--- src/rtl/rf_write_arbiter_pkg.sv ---
// Shared widths, reserved indices and write-request types for the
// register-file write arbiter and its holding slots.
package rf_write_arbiter_pkg;

    localparam int DATA_W = 32;
    localparam int ADDR_W = 5;
    localparam int PC_REG = 29;

    typedef struct packed {
        logic              valid;
        logic [ADDR_W-1:0] addr;
        logic [DATA_W-1:0] data;
    } wr_req_t;

    typedef enum logic {
        GRANT_A = 1'b0,
        GRANT_B = 1'b1
    } grant_e;

endpackage

--- src/rtl/rf_wr_slot.sv ---
// One-entry holding buffer for a register-file write port.
// Ports: clk/rst; valid/addr/data request in; grant from arbiter;
// ready, full, buf_addr, buf_data out; drop pulses on an illegal accept.
module rf_wr_slot
    import rf_write_arbiter_pkg::*;
#(
    parameter int DATA_W = rf_write_arbiter_pkg::DATA_W,
    parameter int ADDR_W = rf_write_arbiter_pkg::ADDR_W,
    parameter int PC_REG = rf_write_arbiter_pkg::PC_REG
) (
    input  logic              clk,
    input  logic              rst,
    input  logic              valid,
    input  logic [ADDR_W-1:0] addr,
    input  logic [DATA_W-1:0] data,
    input  logic              grant,
    output logic              ready,
    output logic              full,
    output logic [ADDR_W-1:0] buf_addr,
    output logic [DATA_W-1:0] buf_data,
    output logic              drop
);

    logic illegal;
    logic fire;

    assign illegal = (addr == '0) || (addr == ADDR_W'(PC_REG));

    // Granted entry leaves this cycle, so a new request can refill it.
    assign ready = rst || !full || grant;
    assign fire  = valid && ready && !rst;
    assign drop  = fire && illegal;

    always_ff @(posedge clk or posedge rst) begin
        if (rst) begin
            full     <= 1'b0;
            buf_addr <= '0;
            buf_data <= '0;
        end else if (fire && !illegal) begin
            full     <= 1'b1;
            buf_addr <= addr;
            buf_data <= data;
        end else if (grant) begin
            full     <= 1'b0;
        end
    end

endmodule

--- src/rtl/rf_write_arbiter.sv ---
// Round-robin arbiter merging writeback (A) and multi-cycle (B) writes
// into one registered register-file write port with read-hazard detect.
// Ports: clk/rst; a_*/b_* valid-ready requests; regwrite/write_register/
// write_data/grant_b registered outputs; rd_addr1/2 -> hazard; drop_cnt.
module rf_write_arbiter
    import rf_write_arbiter_pkg::*;
#(
    parameter int DATA_W = rf_write_arbiter_pkg::DATA_W,
    parameter int ADDR_W = rf_write_arbiter_pkg::ADDR_W,
    parameter int PC_REG = rf_write_arbiter_pkg::PC_REG
) (
    input  logic              clk,
    input  logic              rst,
    input  logic              a_valid,
    input  logic [ADDR_W-1:0] a_addr,
    input  logic [DATA_W-1:0] a_data,
    output logic              a_ready,
    input  logic              b_valid,
    input  logic [ADDR_W-1:0] b_addr,
    input  logic [DATA_W-1:0] b_data,
    output logic              b_ready,
    output logic              regwrite,
    output logic [ADDR_W-1:0] write_register,
    output logic [DATA_W-1:0] write_data,
    output logic              grant_b,
    input  logic [ADDR_W-1:0] rd_addr1,
    input  logic [ADDR_W-1:0] rd_addr2,
    output logic              hazard,
    output logic [7:0]        drop_cnt
);

    logic              a_full, b_full;
    logic [ADDR_W-1:0] a_buf_addr, b_buf_addr;
    logic [DATA_W-1:0] a_buf_data, b_buf_data;
    logic              a_drop, b_drop;
    logic              a_grant, b_grant;
    grant_e            last_grant;
    logic [8:0]        drop_sum;

    rf_wr_slot #(
        .DATA_W(DATA_W),
        .ADDR_W(ADDR_W),
        .PC_REG(PC_REG)
    ) u_slot_a (
        .clk      (clk),
        .rst      (rst),
        .valid    (a_valid),
        .addr     (a_addr),
        .data     (a_data),
        .grant    (a_grant),
        .ready    (a_ready),
        .full     (a_full),
        .buf_addr (a_buf_addr),
        .buf_data (a_buf_data),
        .drop     (a_drop)
    );

    rf_wr_slot #(
        .DATA_W(DATA_W),
        .ADDR_W(ADDR_W),
        .PC_REG(PC_REG)
    ) u_slot_b (
        .clk      (clk),
        .rst      (rst),
        .valid    (b_valid),
        .addr     (b_addr),
        .data     (b_data),
        .grant    (b_grant),
        .ready    (b_ready),
        .full     (b_full),
        .buf_addr (b_buf_addr),
        .buf_data (b_buf_data),
        .drop     (b_drop)
    );

    // On a tie the port not served last wins.
    assign a_grant = a_full && (!b_full || last_grant == GRANT_B);
    assign b_grant = b_full && (!a_full || last_grant == GRANT_A);

    assign drop_sum = {1'b0, drop_cnt} + 9'(a_drop) + 9'(b_drop);

    always_ff @(posedge clk or posedge rst) begin
        if (rst) begin
            regwrite       <= 1'b0;
            write_register <= '0;
            write_data     <= '0;
            grant_b        <= 1'b0;
            last_grant     <= GRANT_B;
            drop_cnt       <= 8'd0;
        end else begin
            if (a_grant) begin
                regwrite       <= 1'b1;
                write_register <= a_buf_addr;
                write_data     <= a_buf_data;
                grant_b        <= 1'b0;
                last_grant     <= GRANT_A;
            end else if (b_grant) begin
                regwrite       <= 1'b1;
                write_register <= b_buf_addr;
                write_data     <= b_buf_data;
                grant_b        <= 1'b1;
                last_grant     <= GRANT_B;
            end else begin
                regwrite       <= 1'b0;
            end
            drop_cnt <= (drop_sum > 9'd255) ? 8'hFF : drop_sum[7:0];
        end
    end

    function automatic logic rd_hit(input logic [ADDR_W-1:0] ra);
        rd_hit = (ra != '0) &&
                 ((a_full && ra == a_buf_addr) ||
                  (b_full && ra == b_buf_addr) ||
                  (regwrite && ra == write_register));
    endfunction

    assign hazard = rd_hit(rd_addr1) || rd_hit(rd_addr2);

endmodule

--- config.mk ---
export PLATFORM = asap7
export DESIGN_NAME = rf_write_arbiter
export DESIGN_NICKNAME = d
export VERILOG_FILES = /design/src/rtl/rf_write_arbiter_pkg.sv /design/src/rtl/rf_wr_slot.sv /design/src/rtl/rf_write_arbiter.sv
export SDC_FILE = /design/constraint.sdc
export NUM_CORES = 1
export LEC_CHECK = 0
export BUFFER_PORTS_ARGS = -buffer_cell BUFx2_ASAP7_75t_R
export CORE_MARGIN = 2
export CORE_UTILIZATION = 62
export CORNER = WC
export CTS_CLUSTER_SIZE = 20
export DETAILED_ROUTE_END_ITERATION = 10
export MAX_ROUTING_LAYER = M5
export PLACE_DENSITY = 0.88
export SYNTH_ARGS = -nofsm -noshare
export SYNTH_HDL_FRONTEND = slang
export SYNTH_SLANG_ARGS = --single-unit
--- constraint.sdc ---
# times in ps, capacitances in fF
create_clock -name clk -period 1380 [get_ports clk]
set_input_delay 69 -clock clk [delete_from_list [all_inputs] [get_ports clk]]
set_output_delay 69 -clock clk [all_outputs]
set_load 0.5 [all_outputs]
==> flow_summary.toml <==
[run_status]
outcome = "completed"

[setup_path]
crit_top_cell = "NOR2x1"
critPathRequiredTime_ps = 1471
path_cells = "BUFx2, NOR2x1, AO211x2, INVx1, AND3x1, FAx1, OR5x1, OR3x1, NOR2x1, OR2x2"
path_class = "reg2reg"
end_kind = "flop"
critPathLaunchType = "flop"
worst_path_max_delay_cell = "BUFx2"
cp_slowest_stage_delay_ps = 125
cp_top_family = "simple AND/OR/NAND/NOR gates"
crit_arrival_ps = 841
critPathMaxFanout = 43
path_buf_inv = 2

[detailed_routing]
wl_m3_mm = 1.25
drc = 0
first_iter_violations = 320
postRouteWirelength_mm = 2.48
drt_pass1_iterations = 4
vias_per_cell = 7.57
wl_m2_microns = 732
ant_nets = 0
wl_per_cell_microns = 2.45
wl_m4_microns = 354
dr_total_vias = 7681

[layout]
mostFrequentLayoutCells = "BUFx2, DFFASRHQNx1, TIEHIx1"
diodes = 0
final_util = 0.804
syn2layout_area_growth_pct = 25.2
nNetsFinal = 999
layout_commonest_cell = "BUFx2"
fill_cells = 610
final_layout_size_suffix_gt1_frac = 0.379

[logic_synthesis]
synth-seq-cells = 124
synth_area_sq_um = 102
netlist-cell-type-count = 31
syn_avg_cell_area_sq_um = 0.170
ys.flop_type = "DFFASRHQNx1"
yosysSeqAreaShare = 0.462
postSynth.asyncResetShare = 1.00
yosysWarnings = 1
synthCells = 599

[clocking]
clk_latency_ps = 126
cts_tree = "done"
postCtsSetupRepairBufs = 0
clk_pin_slew_ps = 21
cts_max_level = 4
cts_buffers = 17
root_buffer = "BUFx4"
clock-sinks = 124
cts.path.max_buffers = 2

[sta]
finalSetupTns_ps = 0
layout_min_cycle_time_ps = 750
relSlewSlack = 0.0998
finalSetupViolCount = 0
worst_pin_slew_ps = 288
rsz0062_at_grt = "false"
fmax_mhz = 1330
finalHoldViolCount = 0
clock-skew-final_ps = 9.63
hold_ws_ps = 3.69
post-route-period-util = 0.543
finalMaxSlewViolations = 0

[power]
p_sw_w = 0.0000853
combPwrFrac = 0.254
seqPwrFrac = 0.401
swShare = 0.295
power-per-cell-area_mw_per_mm2 = 2280
intPower_w = 0.000203
max-vdd-ir-drop_mv = 0.839
p_leak_nw = 1130
clockPowerShare = 0.344

[job]
max_cap_viol_count = 0

[min_path]
hold_class = "in2reg"

[placement]
port-buffer-count = 137
dp_hpwl_mm = 1.67
gp_congestion = 0.645

[floorplanning]
dieArea_sq_um = 282
row_count = 46
die_w_microns = 16.8
pin_count = 138
start_util = 0.642
placeableCoreArea_sq_um = 158
die_h_microns = 16.8

[global_routing]
grt_max_degree = 78
grt_pass1_vias = 7062
grt_usage = 0.139
grt-ovfl-total = 0
grt_pass1_wl_mm = 3.88
==> power groups by stage <==
stage          sequential (W)  combinational (W)  clock [W]
6_report             0.000116          0.0000736  0.0000997
5_1_grt              0.000117          0.0000779   0.000103
4_1_cts              0.000116          0.0000731  0.0000997
3_5_place_dp         0.000117          0.0000699          0
3_3_place_gp         0.000117          0.0000686          0
2_1_floorplan        0.000114          0.0000527          0
==> metal layers <==
metal,vias to the layer above,global-route usage,share of wire
M1,2694,-,-
M2,4130,0.225,0.30
M3,735,0.217,0.50
M4,122,0.0377,0.14
M5,0,0.0412,0.058
M6,0,-,0
M7,-,-,0
==> state kept, by name, indices dropped and copies added, names as in the netlist <==
register,count
u_slot_a.buf_data,32
u_slot_b.buf_data,32
write_data,32
drop_cnt,8
u_slot_a.buf_addr,5
u_slot_b.buf_addr,5
write_register,5
grant_b,1
last_grant,1
regwrite,1
u_slot_a.full,1
u_slot_b.full,1
==> Yosys cell counts (2+ instances only) <==
cell type    number  area, sq um
NAND2x1          11        0.962
AOI211x1         72         12.6
AND5x1            3        0.350
AO221x1          37         5.39
AOI21x1          72         8.40
AND4x1            7        0.714
OR3x1             4        0.350
INVx1            59         2.58
BUFx3            22         1.92
AOI22x1           2        0.292
AO21x1           10        0.875
OA211x2          40         4.67
OR5x1             3        0.350
OA21x2            2        0.204
BUFx4f            6        0.700
BUFx6f            2        0.292
OR2x2             6        0.525
DFFASRHQNx1     124         47.0
BUFx2            32         2.33
AO22x1            4        0.525
AND3x1            3        0.262
XOR2x2           26         4.17
NOR2x1            6        0.525
OAI21x1          39         4.55
==> cells by family after synthesis <==
logic type / count (synthesis) / share of synthesized area
flops: 124 / 0.462
fa+ha+maj: 1 / 0.00201
buf+inv: 122 / 0.0796
compound gates: 279 / 0.371
simple gates: 46 / 0.0432
xor+xnor: 26 / 0.0410
other cells: 1 / 0.000430
==> metrics by stage <==
step / total power [W] / setup slack [ps] / instance area [sq um] / cells
floorplan: 0.000167 / 549 / 107 / 722
global route: 0.000298 / 607 / 127 / 1014
finish: 0.000290 / 630 / 127 / 1014
detailed placement: 0.000187 / 649 / 115 / 899
global placement: 0.000185 / 673 / 115 / 899
CTS: 0.000289 / 640 / 126 / 1004
==> worst paths after layout <==
kind	startpoint	end	slack (ps)	depth (start not counted)
min reg2reg	u_slot_b.buf_data[6]$_DFFE_PP0P_	u_slot_b.buf_data[6]$_DFFE_PP0P_	82	1
max reg2reg	u_slot_a.full$_DFFE_PP0P_	drop_cnt[1]$_DFF_PP0_	630	10
min	b_data[28]	u_slot_b.buf_data[28]$_DFFE_PP0P_	4	4
max in group asynchronous	rst	write_data[1]$_DFFE_PP0P_	1129	4
max	u_slot_a.full$_DFFE_PP0P_	drop_cnt[1]$_DFF_PP0_	630	10
min in group asynchronous	rst	u_slot_b.full$_DFFE_PP0P_	26	3
==> timing repair <==
action,CTS,global route
hold buffers,74,10
resized for setup,0,0
endpoints found under the hold margin,74,17
==> area by class of cell <==
cell class / instances / area [sq um] / share of cell area
repair buffers: 232 / 17.0 / 0.133
flip-flops and latches: 124 / 47.0 / 0.369
multi-input cells: 352 / 46.6 / 0.366
clock inverters: 1 / 0.0729 / 0.000573
tie cells: 124 / 5.42 / 0.0426
clock buffers: 30 / 5.82 / 0.0457
inverters: 59 / 2.68 / 0.0211
well taps: 92 / 2.68 / 0.0211
==> worst reg2reg max path, stage by stage (launching register included) <==
cell and delay [ps]:
DFFASRHQNx1 95, BUFx2 125, NOR2x1 67, AO211x2 50, INVx1 19, AND3x1 49
FAx1 59, OR5x1 99, OR3x1 70, NOR2x1 41, OR2x2 42
Note: power is estimated with default switching activity, not from simulation.
